**src/rtl/receiver_readout_scheduler.sv**
```systemverilog
// Round-robin readout scheduler that drains decoded BMC blocks from N_RX receiver RAMs onto one valid/ready stream.
// Define SCHED_STATS_EN to build the saturating blocks_sent / timeout_cnt counters; otherwise they are tied to 0.
module receiver_readout_scheduler #(
   parameter int N_RX           = 4,
   parameter int MAX_BURST      = 8,
   parameter int TIMEOUT_CYCLES = 16
) (
   input  logic                clk_96MHz,
   input  logic                reset_n,
   input  logic [N_RX-1:0]     rx_enable,
   input  logic [N_RX*8-1:0]   avl_blocks_nb,
   input  logic [N_RX*41-1:0]  block_wanted,
   input  logic [N_RX-1:0]     data_ready,
   output logic [N_RX*8-1:0]   block_wanted_number,
   output logic [N_RX-1:0]     clear_blocks,
   output logic [7:0]          clear_count,
   output logic                out_valid,
   input  logic                out_ready,
   output logic [3:0]          out_rx_id,
   output logic [40:0]         out_block,
   output logic                busy,
   output logic                timeout_err,
   output logic [15:0]         blocks_sent,
   output logic [7:0]          timeout_cnt
);

   localparam int IW = (N_RX > 1) ? $clog2(N_RX) : 1;

   typedef enum logic [2:0] {IDLE, REQUEST, WAIT, OUTPUT, CLEAR, ABORT} state_t;

   state_t        state;
   logic [IW-1:0] rr_ptr;
   logic [IW-1:0] gnt;
   logic [IW-1:0] gnt_next;
   logic [7:0]    burst;
   logic [7:0]    idx;
   logic [7:0]    tmo;
   logic          found;
   logic [IW-1:0] cand;
   logic [7:0]    cand_avl;
   logic          timeout_hit;

   // Scan from the highest offset down so the receiver closest to rr_ptr is the one left in cand.
   // NOTE: every always_comb output gets a default first, otherwise a path that skips it infers a latch.
   always_comb begin
      found = 1'b0;
      cand  = '0;
      for (int k = N_RX-1; k >= 0; k--) begin
         if (rx_enable[(int'(rr_ptr) + k) % N_RX] &&
             avl_blocks_nb[8*((int'(rr_ptr) + k) % N_RX) +: 8] != 8'd0) begin
            found = 1'b1;
            cand  = IW'((int'(rr_ptr) + k) % N_RX);
         end
      end
   end

   assign cand_avl    = avl_blocks_nb[8*int'(cand) +: 8];
   assign gnt_next    = (gnt == IW'(N_RX-1)) ? '0 : gnt + 1'b1;
   assign timeout_hit = (state == WAIT) && !data_ready[gnt] && (tmo == 8'd1);
   assign busy        = (state != IDLE);

   // NOTE: reset is synchronous and state uses non-blocking assignments so every register updates from pre-edge values.
   always_ff @(posedge clk_96MHz) begin
      if (!reset_n) begin
         state               <= IDLE;
         rr_ptr              <= '0;
         gnt                 <= '0;
         burst               <= '0;
         idx                 <= '0;
         tmo                 <= '0;
         block_wanted_number <= '0;
         clear_blocks        <= '0;
         clear_count         <= '0;
         out_valid           <= 1'b0;
         out_rx_id           <= '0;
         out_block           <= '0;
         timeout_err         <= 1'b0;
      end else begin
         clear_blocks <= '0;
         clear_count  <= '0;
         case (state)
            IDLE: begin
               if (found) begin
                  gnt   <= cand;
                  burst <= (cand_avl > 8'(MAX_BURST)) ? 8'(MAX_BURST) : cand_avl;
                  idx   <= '0;
                  block_wanted_number[8*int'(cand) +: 8] <= 8'd0;
                  state <= REQUEST;
               end
            end
            REQUEST: begin
               tmo   <= 8'(TIMEOUT_CYCLES);
               state <= WAIT;
            end
            WAIT: begin
               if (data_ready[gnt]) begin
                  out_block <= block_wanted[41*int'(gnt) +: 41];
                  out_rx_id <= 4'(gnt);
                  out_valid <= 1'b1;
                  state     <= OUTPUT;
               end else if (tmo == 8'd1) begin
                  timeout_err <= 1'b1;
                  state       <= ABORT;
               end else begin
                  tmo <= tmo - 8'd1;
               end
            end
            OUTPUT: begin
               if (out_ready) begin
                  out_valid <= 1'b0;
                  idx       <= idx + 8'd1;
                  if (idx + 8'd1 == burst) begin
                     clear_blocks <= N_RX'(1) << gnt;
                     clear_count  <= burst;
                     state        <= CLEAR;
                  end else begin
                     block_wanted_number[8*int'(gnt) +: 8] <= idx + 8'd1;
                     state <= REQUEST;
                  end
               end
            end
            CLEAR, ABORT: begin
               rr_ptr <= gnt_next;
               state  <= IDLE;
            end
            default: state <= IDLE;
         endcase
      end
   end

`ifdef SCHED_STATS_EN
   always_ff @(posedge clk_96MHz) begin
      if (!reset_n) begin
         blocks_sent <= '0;
         timeout_cnt <= '0;
      end else begin
         if (out_valid && out_ready && blocks_sent != 16'hFFFF)
            blocks_sent <= blocks_sent + 16'd1;
         if (timeout_hit && timeout_cnt != 8'hFF)
            timeout_cnt <= timeout_cnt + 8'd1;
      end
   end
`else
   assign blocks_sent = '0;
   assign timeout_cnt = '0;
   logic unused_stats;
   assign unused_stats = timeout_hit;
`endif

endmodule
```
**config.mk**
```make
export PLATFORM = ihp-sg13g2
export DESIGN_NAME = receiver_readout_scheduler
export DESIGN_NICKNAME = d
export VERILOG_FILES = /design/src/rtl/receiver_readout_scheduler.sv
export SDC_FILE = /design/constraint.sdc
export NUM_CORES = 1
export LEC_CHECK = 0
export BUFFER_PORTS_ARGS = -buffer_cell sg13g2_buf_2
export CAP_MARGIN = 0
export CORE_MARGIN = 22
export CORE_UTILIZATION = 54
export DETAILED_ROUTE_END_ITERATION = 8
export GPL_TIMING_DRIVEN = 0
export PLACE_DENSITY = 0.93
export SYNTH_ARGS = -nofsm -noshare
export SYNTH_HDL_FRONTEND = slang
export SYNTH_SLANG_ARGS = --single-unit
```
**constraint.sdc**
```tcl
create_clock -name clk_96MHz -period 2.7 [get_ports clk_96MHz]
set_input_delay 0.135 -clock clk_96MHz [delete_from_list [all_inputs] [get_ports clk_96MHz]]
set_output_delay 0.135 -clock clk_96MHz [all_outputs]
set_load 0.005 [all_outputs]
```
==> impl_results.md, run 1 <==
* Cts bufs inserted at 17
* Clk pwr share at 0.277
* Worst slack at placement at 654 ps
* Area delta synth->final at 37.8%
* First-pass GRT wire length at 53800 µm
* Max Cap Viol at 0
* Worst path top cell family by delay: buffers and inverters
* Crit path cell chain: buf_16 -> buf_1 -> nand4_1 -> nor2_2 -> nand3_1 -> a221oi_1 -> buf_4 -> a21o_2 -> buf_8 -> buf_16 -> buf_1 -> o21ai_1 -> a21oi_1
* Cell taking the most area after synthesis: dfrbpq_1
* Worst-Skew Late Latency at 300 ps
* CP Data Required Time at 2860 ps
* Synthesis warning total at 1
* GPL Wtd Cong at 0.630
* RSZ-0062 raised after global routing: false
* DR vias at 6820
* CP max-delay cell: nand4_1
* Die area at 0.0384 mm²
* CTS root buf: buf_8
* Mapped cell area at 0.0125 mm²
* Count leader, synth: dfrbpq_1
* Fin nets at 1404
* Most used routing layer: Metal2
* 1st-iter DRT viols at 483
* Post-CTS resize count at 0
* Clock skew at 4.96 ps
* IO Pins at 323
* Worst reg2reg startpoint: idx[1]$_SDFFE_PN0P_
* Height of the die at 196 µm
* Rows at 40
* Violated checks: max-fanout violations
* Critical Path Stages at 13
* Clk pin slew, worst setup/hold paths at roughly 30 ps
* PD cells at between 200 and 300 mW/mm²
* Finished Layout Cells at 1195
* CTS Hold Bufs at 0
* Drt wl/cell at 30.8 µm
* Gr usage total at 0.126
* Cell count after synthesis at 705
* Die width at 196 µm
* H-tree depth at 4
* Core box area at about 0.023 mm²
* DRT Wirelength at 36800 µm
* Worst-margin pin slew at roughly 400 ps
* Worst Path Buf+Inv at 6
* 1st-pass router iterations at 5
* Initial antenna violation count at 0
* Flops & latches, synth at about 110
* Max Buffers Root-to-Sink at 2
* Pwr Total at 4.85 mW
* Max FO, Critical Path at 8
* Port Buffers at 290
* Switching Fraction at 0.210
* Vias in the first global route at just over 7k
* Leakage Power at 484 nW
* NetSw at 1.02 mW
* Max-fanout violation count at 1
* Setup violators final at 0
* Synth cell count leaders: dfrbpq_1, a21oi_1, nand2_1
* Critical Path Start: idx[1]$_SDFFE_PN0P_
* Slew Limit Fails at 0
* Metal2 global-route usage at 0.323
* Comb power frac at 0.222
* Worst IR Drop VDD at slightly below 7 mV
* Worst min path class: primary input to flop
* Dpl cells at 1178
* Synth Area per Inst at approximately 18 µm²
* Largest net degree at the start of global routing at 17
* Share of layout cells above drive strength 1 at 0.292
* Antenna cells at 0
* GRT overflow at 0
* Metal4 Usage GRT at 0.00520
* Fin Setup TNS at 0 ps
* Arr. time, crit path at 2310 ps
* GR Layer Usage Metal3 at 0.192
* Hold path cells at 3
* R2r worst-path depth at 13
* Status: finished, violations left
* Top-area cell type share of the netlist area at 0.440
* Ys flop type: dfrbpq_1
* CTS tree: built
* Setup Fix Bufs, Post-CTS at 0
* Pint at 3.83 mW
* Sequential share of power at 0.501
* Crit start category: flop
* Initial Util at 0.544
* Worst slew margin at 0.840
* Crit path capture type: flop
* # clock sinks at 112
* Tcrit/Tclk final at 0.794
* Sequential share of the synthesized area at 0.440
* Hold wc startpoint: out_ready
* Placed Area at between 0.015 and 0.02 mm²
* Minimum clock period at 2140 ps
* Final worst slack at 557 ps
* Post-synth cell types at 39
* CP max stage delay at roughly 250 ps
* Synth area leaders: dfrbpq_1, mux4_1, a21oi_1
* Post-DP HPWL at around 32000 µm
* Fin. Hold Viols at 0
* Final instance area at 0.0172 mm²
* Final ANT Viol Nets at 0
* TAP cells at 0
* DRC viols at 0
* Max Clk Rate at roughly 470 MHz
* Crit Path Class: flop to flop
* Vias per cell at roughly 5.7
-- final timing paths --
path / to / slack [ps]
worst max register to register: block_wanted_number[20]$_SDFFE_PN0P_ / 560
worst min-delay path: idx[6]$_SDFFE_PN0P_ / 130
worst max-delay path: block_wanted_number[20]$_SDFFE_PN0P_ / 560
worst min register to register: timeout_err$_SDFFE_PN0P_ / 280
-- placed cells by master, fill, tap and decap left out, types with 19 or more instances in the layout --
master,synthesis,routed
a21oi_1,83,83
and2_1,21,21
o21ai_1,42,42
tiehi,1,112
buf_2,11,301
buf_1,69,112
tielo,1,30
mux4_1,46,46
buf_16,3,19
nor2_1,32,32
nand2_1,82,82
nand4_1,21,21
dfrbpq_1,112,112
nand2b_1,50,50
-- kinds of logic (layout without fill, tap and decap cells) --
| logic type | count (synthesis) | count (layout) | synth area share |
|---|---|---|---|
| xor+xnor | 16 | 16 | 0.0186 |
| simple gates | 263 | 263 | 0.190 |
| compound gates | 154 | 154 | 0.122 |
| other cells | 2 | 142 | 0.00116 |
| mux | 52 | 52 | 0.149 |
| flops | 112 | 112 | 0.440 |
| buf+inv | 106 | 456 | 0.0786 |
-- tightest hold or removal path, stage by stage --
cell and delay [ps]:
buf_1 110, nand4_1 70, a21oi_1 60
-- stage by stage --
| stage | util | hold WS (ps) |
|---|---|---|
| floorplan | - | 269 |
| global placement | 0.703 | 271 |
| detailed placement | 0.716 | 276 |
| CTS | 0.749 | 107 |
| global route | 0.749 | 122 |
| finish | 0.749 | 127 |
-- area by class of cell --
class	count	area, µm²
sequential	112	5490
clock buffer	17	749
buffer	91	898
multi-input combinational	485	5990
tie	142	1030
timing repair buffer	333	2940
inverter	15	81.6
fill	988	5750
-- metal layers --
metal / share of wire / wire length, µm
Metal2: 0.52 / 19200
Metal3: 0.43 / 15800
Metal4: 0.047 / 1750
Metal5: 0.00054 / 20
-- flip-flops by register name, summed over array words and instances, names as in the netlist --
register,flops
out_block,41
idx,8
rr_ptr,2
block_wanted_number,32
state,3
out_valid,1
gnt,2
burst,4
timeout_err,1
out_rx_id,2
tmo,8
clear_blocks,4
clear_count,4
-- power groups by stage --
stage,Combinational (mW),Sequential (mW),Clock (mW)
after floorplan,0.716,2.44,0
after global placement,0.986,2.45,0
after detailed placement,1.05,2.45,0
after CTS,1.06,2.43,1.36
after global routing,1.16,2.44,1.41
final,1.08,2.43,1.34
No activity file was read; power rests on OpenSTA's default activity.
==> run 2: changes to the inputs <==
--- a/config.mk
+++ b/config.mk
@@ -5,13 +5,14 @@
 export SDC_FILE = /design/constraint.sdc
 export NUM_CORES = 1
 export LEC_CHECK = 0
+export ABC_AREA = 1
 export BUFFER_PORTS_ARGS = -buffer_cell sg13g2_buf_2
 export CAP_MARGIN = 0
 export CORE_MARGIN = 22
-export CORE_UTILIZATION = 54
+export CORE_UTILIZATION = 49
 export DETAILED_ROUTE_END_ITERATION = 8
 export GPL_TIMING_DRIVEN = 0
-export PLACE_DENSITY = 0.93
+export PLACE_DENSITY = 0.88
 export SYNTH_ARGS = -nofsm -noshare
 export SYNTH_HDL_FRONTEND = slang
 export SYNTH_SLANG_ARGS = --single-unit
==> constraint.sdc (replaced) <==
create_clock -name clk_96MHz -period 2.17 [get_ports clk_96MHz]
set_input_delay 0.1085 -clock clk_96MHz [delete_from_list [all_inputs] [get_ports clk_96MHz]]
set_output_delay 0.1085 -clock clk_96MHz [all_outputs]
set_load 0.005 [all_outputs]
==> run 2 against run 1 <==
Net effect:
- the flow still finishes with violations (max-fanout violations)
- critical path depth up 5
- sequential power up 42%
- first-iteration DRC count up 3.5%
- flip-flop and latch count unchanged
- fmax up 6.5%
- setup slack worse by 400 ps
- final cell count up 9.2%
- combinational power rose to 2.5 times the previous value
- core utilization down 4.1 points
==> impl_results.md, run 2 <==
* Synth area leaders: dfrbpq_1, a21oi_1, a22oi_1
* CP max stage delay at 200 ps
* DR vias at approximately 7.4k
* Multi-input gate area at 0.00511 mm²
* Drt wl/cell at ~28 µm
* TAP cells at 0
* 1st-pass router iterations at 4
* Status: finished, violations left
* Routed wl Metal4 at 2690 µm
* Area delta synth->final at 42.4%
* Placed Area at 0.0155 mm²
* Hold path cells at 3
* Antenna cells at 0
* Leakage Power at 521 nW
* Register cell area after layout at 0.00549 mm²
* GRT overflow at 0
* Largest regs: out_block (41), block_wanted_number (32)
* Fin nets at 1514
* 1st-iter DRT viols at 500
* Max Clk Rate at 497 MHz
* Post-DP HPWL at about 31000 µm
* Height of the die at just under 200 µm
* Most frequent cells in the layout: buf_2, a21oi_1, buf_1, dfrbpq_1, tiehi
* Final Util at 0.708
* Minimum clock period at 2010 ps
* Worst path top cell family by delay: simple AND/OR/NAND/NOR gates
* Fill cells at 1148
* Finished Layout Cells at between 1k and 1.5k
* First-pass GRT wire length at around 54000 µm
* Synth cell count leaders: a21oi_1, dfrbpq_1, nor2_1
* Arr. time, crit path at 2180 ps
* R2R setup slack at 160 ps
* Setup violators final at 0
* DRT Wirelength at approximately 37000 µm
* Fin. Hold Viols at 0
* Cell count after synthesis at 801
* H-tree depth at 4
* Final ANT Viol Nets at 0
* Port Buffers at 291
* GPL Wtd Cong at 0.646
* Commonest non-fill, non-tap cell in the layout: buf_2
* Core box area at 0.0231 mm²
* CP max-delay cell: dfrbpq_1
* PD cells at 481 mW/mm²
* Violated checks: max-fanout violations
* Die area at between 0.03 and 0.04 mm²
* Worst min path class: primary input to flop
* Synthesis warning total at 1
* Ys flop type: dfrbpq_1
* Worst hold slack at between 60 and 70 ps
* R2r worst-path depth at 18
* Max reg flops at 41
* Critical Path Stages at 18
* CP Data Required Time at roughly 2300 ps
* Metal2 global-route usage at 0.306
* Worst Path Buf+Inv at 5
* Metal4 Usage GRT at 0.0161
* Post-synth cell types at 29
* Share of layout cells above drive strength 1 at 0.272
* IO Pins at between 300 and 400
* Die width at 197 µm
* DRC viols at 0
* # clock sinks at 112
* Initial Util at 0.497
* Tcrit/Tclk final at 0.927
* Clk pin slew, worst setup/hold paths at 30 ps
* Max Cap Viol at 0
* Gr usage total at 0.126
* Max FO, Critical Path at 8
* Largest net degree at the start of global routing at 17
* Most used routing layer: Metal2
* Slew Limit Fails at 0
* Flops & latches, synth at around 110
* Count leader, synth: a21oi_1
* Pwr Total at ~8 mW
* CTS root buf: buf_8
* Sequential share of the synthesized area at 0.478
* Most flops, register: out_block
* Metal2 wire length at 18100 µm
* Max Buffers Root-to-Sink at 2
* Final instance area at about 0.016 mm²
* Metal3 routed WL at 16300 µm
* Cell taking the most area after synthesis: dfrbpq_1
* Dpl cells at 1278
* CTS tree: built
* Worst-Skew Late Latency at around 300 ps
* Worst IR Drop VDD at 8.11 mV
* Top cell by count, worst path: nand2_2
* Vias per cell at 5.65
* Vias in the first global route at 7325
* Crit start category: flop
* Initial antenna violation count at 0
* Cts bufs inserted at 17
* Crit path cell chain: buf_8 -> buf_2 -> o21ai_1 -> and2_1 -> nor2b_2 -> inv_2 -> nand2_2 -> nor2_2 -> nand2_2 -> nand2_2 -> nand2_2 -> buf_4 -> nand2_2 -> a21oi_2 -> buf_4 -> nand2_2 -> nand2_1 -> a21oi_1
* Top-area cell type share of the netlist area at 0.478
* Worst-margin pin slew at 313 ps
* Max-fanout violation count at 1
* GR Layer Usage Metal3 at 0.196
* Worst slew margin at 0.875
* Mapped cell area at 0.0115 mm²
* Rows at 40
* Clock skew at 9.97 ps
* Crit path capture type: flop
* Synth Area per Inst at about 14 µm²
* Crit Path Class: flop to flop
## run 2: changes by cell type after synthesis, sizes merged, moves of 14 or more
cell and change:
a21oi +58, a22oi +77, and2 -16, inv +23
mux4 -46, nand2 +25, nand2b -46, nand3 +16
nand4 -18, nor2 +79, nor4 -14, o21ai -19
## run 2: timing repair
action,4_1_cts,5_1_grt
hold buffers,1,0
pin swaps,0,4
resized for setup,1,10
setup buffers,0,9
hold endpoints to repair,1,0
endpoints found under the setup margin,24,32
## run 2: power by group
| group | switching, mW | internal [mW] |
|---|---|---|
| sequential | 0.146 | 3.29 |
| combinational | 1.72 | 1.03 |
| clock | 0.570 | 1.10 |
## run 2: final timing paths
check / start / endpoint
worst min-delay path: out_ready / state[0]$_SDFFE_PN0P_
worst max-delay path: rr_ptr[0]$_SDFFE_PN0P_ / block_wanted_number[31]$_SDFFE_PN0P_
worst max register to register: rr_ptr[0]$_SDFFE_PN0P_ / block_wanted_number[31]$_SDFFE_PN0P_
worst min register to register: block_wanted_number[5]$_SDFFE_PN0P_ / block_wanted_number[5]$_SDFFE_PN0P_
## run 2: cell families after synthesis
group,count (synthesis),synth area share
other,2,0.00127
flip-flops,112,0.478
XOR/XNOR,12,0.0152
buffers and inverters,118,0.0756
AND/OR/NAND/NOR,299,0.210
AO/OA/AOI/OAI,258,0.219
## run 2: stage by stage
stage | setup WS, ps | TNS, ps
final | 158 | 0
after global routing | -5.09 | -6.73
after CTS | 1.05 | 0
after detailed placement | -52.4 | -911
after global placement | 377 | 0
after floorplan | 622 | 0
## run 2: area by class of cell
type                       count  share of cell area
sequential                   112               0.336
multi-input combinational    569               0.313
buffer                        80              0.0399
tie                          142              0.0631
timing repair buffer         347               0.189
inverter                      38              0.0132
clock buffer                  17              0.0459
## run 2: layer usage
| layer | share of wire | vias up |
|---|---|---|
| Metal5 | 0.0025 | - |
| Metal4 | 0.072 | 20 |
| Metal3 | 0.44 | 361 |
| Metal2 | 0.49 | 3307 |
| Metal1 | - | 3682 |
## run 2: tightest hold or removal path: cells and delay by family
family | cells | cell delay [ps]
compound gates | 1 | 60
buf+inv | 1 | 70
simple gates | 1 | 80
==> run 3: changes to the inputs <==
--- a/config.mk
+++ b/config.mk
@@ -8,11 +8,13 @@
 export ABC_AREA = 1
 export BUFFER_PORTS_ARGS = -buffer_cell sg13g2_buf_2
 export CAP_MARGIN = 0
+export CORE_ASPECT_RATIO = 0.8
 export CORE_MARGIN = 22
 export CORE_UTILIZATION = 49
 export DETAILED_ROUTE_END_ITERATION = 8
 export GPL_TIMING_DRIVEN = 0
 export PLACE_DENSITY = 0.88
+export SKIP_LAST_GASP = 1
 export SYNTH_ARGS = -nofsm -noshare
 export SYNTH_HDL_FRONTEND = slang
 export SYNTH_SLANG_ARGS = --single-unit
==> run 3 against run 2 <==
Net effect:
- the flow still finishes with violations (max-fanout violations)
- die area up 0.22%
- final cell count down 0.61%
- wire length up 1.8%
- clock skew up 2.7 ps
- global-route usage up 0.18 points
- sequential share of layout area up 0.13 points
- power down 0.12%
- register-to-register slack worse by 20 ps
- critical path depth unchanged
- worst hold slack worse by 9.2 ps
- setup slack worse by 23 ps
- via count down 2.0%
- critical path type unchanged
- largest power group unchanged
==> impl_results.md, run 3 (synthesized netlist as in run 2, its figures left out) <==
* Minimum clock period at about 2000 ps
* Vias per cell at 5.57
* Most flops, register: out_block
* IO Pins at 323
* Worst-margin pin slew at roughly 330 ps
* Core box area at 0.0233 mm²
* GPL Wtd Cong at 0.639
* Status: finished, violations left
* Worst min path class: primary input to flop
* Max Cap Viol at 0
* Critical Path Start: rr_ptr[0]$_SDFFE_PN0P_
* Gr usage total at 0.128
* Fill cells at between 1k and 1.5k
* Crit path capture type: flop
* Worst IR Drop VDD at 9.49 mV
* Worst slew margin at 0.869
* Final worst slack at 135 ps
* Initial antenna violation count at 0
* Most frequent cells in the layout: buf_2, a21oi_1, buf_1, dfrbpq_1, tiehi
* Post-DP HPWL at 32200 µm
* Clk pin slew, worst setup/hold paths at 30 ps
* DRC viols at 0
* Max FO, Critical Path at 8
* DR vias at 7222
* H-tree depth at 4
* DRT Wirelength at 37800 µm
* Vias in the first global route at 7379
* Height of the die at 181 µm
* Final ANT Viol Nets at 0
* Slew Limit Fails at 0
* Max Clk Rate at about 490 MHz
* Crit start category: flop
* Port Buffers at between 200 and 300
* Max-fanout violation count at 1
* Worst hold slack at ~52 ps
* Drt wl/cell at 29.1 µm
* CP Data Required Time at about 2300 ps
* Largest regs: out_block (41), block_wanted_number (32)
* GRT overflow at 0
* Die area at 0.0389 mm²
* 1st-pass router iterations at 5
* Tcrit/Tclk final at 0.938
* Antenna cells at 0
* Share of layout cells above drive strength 1 at 0.273
* CTS tree: built
* # clock sinks at approximately 110
* CTS root buf: buf_8
* Multi-input gate area at 0.00510 mm²
* PD cells at a little under 500 mW/mm²
* TAP cells at 0
* Worst-Skew Late Latency at 300 ps
* Max reg flops at a little over 40
* Worst slack at placement at -105 ps
* Rows at 36
* Area delta synth->final at 41.9%
* Crit Path Class: flop to flop
* First-pass GRT wire length at 54900 µm
* Arr. time, crit path at between 2000 and 2500 ps
* Hold wc startpoint: out_ready
* Violated checks: max-fanout violations
* Worst reg2reg startpoint: rr_ptr[0]$_SDFFE_PN0P_
* Setup violators final at 0
* 1st-iter DRT viols at 549
* Fin. Hold Viols at 0
* Max Buffers Root-to-Sink at 2
* Cts bufs inserted at 17
* RSZ-0062 raised after global routing: false
* Largest net degree at the start of global routing at 17
* Initial Util at 0.493
* Leakage Power at between 500 and 600 nW
* Die width at 215 µm
* Register cell area after layout at between 0.005 and 0.006 mm²
* Commonest non-fill, non-tap cell in the layout: buf_2
* Fin nets at 1506
* Clock skew at 12.7 ps
==> run 3: cell count changes in the layout (fill, tap and decap cells not counted), sizes merged <==
cell,before,now
buf,443,435
==> run 3: stage by stage <==
step                      utilization  cell area, µm²  instances  total power, mW  setup TNS (ps)
after detailed placement        0.665           15500       1278             6.07           -1150
final                           0.700           16300       1297             7.85               0
after floorplan                     -           12500        941             5.04               0
after global placement          0.651           15100       1232             5.83               0
after CTS                       0.698           16200       1296             7.77               0
after global routing            0.700           16300       1297             8.22               0
==> run 3: cell type report <==
type / instances / area share
tie: 142 / 0.0633
multi-input combinational: 569 / 0.314
buffer: 80 / 0.0400
clock buffer: 17 / 0.0460
inverter: 38 / 0.0133
sequential: 112 / 0.337
timing repair buffer: 339 / 0.187
==> run 3: path summary, 6_finish.rpt <==
kind	slack, ps	depth (start not counted)	end
worst max register to register	140	18	block_wanted_number[4]$_SDFFE_PN0P_
worst max-delay path	140	18	block_wanted_number[4]$_SDFFE_PN0P_
worst min-delay path	50	3	state[0]$_SDFFE_PN0P_
worst min register to register	290	2	block_wanted_number[6]$_SDFFE_PN0P_
==> run 3: timing repair <==
item                                    in CTS  in global routing
pin swaps                                    0                  3
hold buffers                                 1                  0
endpoints found under the setup margin      24                 32
hold endpoints to repair                     1                  0
gates resized for setup                      3                  7
setup buffers                                0                  1
==> run 3: critical path, cell delays in order (launching register included) <==
cell      delay (ps)
dfrbpq_1         210
buf_8             90
buf_2            120
o21ai_1          140
and2_1           110
nor2b_2          130
inv_2             50
nand2_2           40
nor2_2            40
nand2_2           50
nand2_2          100
nand2_2           70
buf_4            130
nand2_2          100
a21oi_2          120
buf_4            150
nand2_2          120
nor2_1            90
nor3_1            60
==> run 3: per-layer routing <==
metal | vias up | routed length [µm] | GRT usage
Metal2 | 3259 | 18200 | 0.303
Metal5 | - | 96 | 0
Metal3 | 293 | 17500 | 0.210
Metal4 | 10 | 2030 | 0.00826
Metal1 | 3660 | - | -
==> run 3: where the power goes <==
group / switching (mW) / internal, mW
sequential: 0.145 / 3.29
combinational: 1.74 / 1.01
clock: 0.564 / 1.10
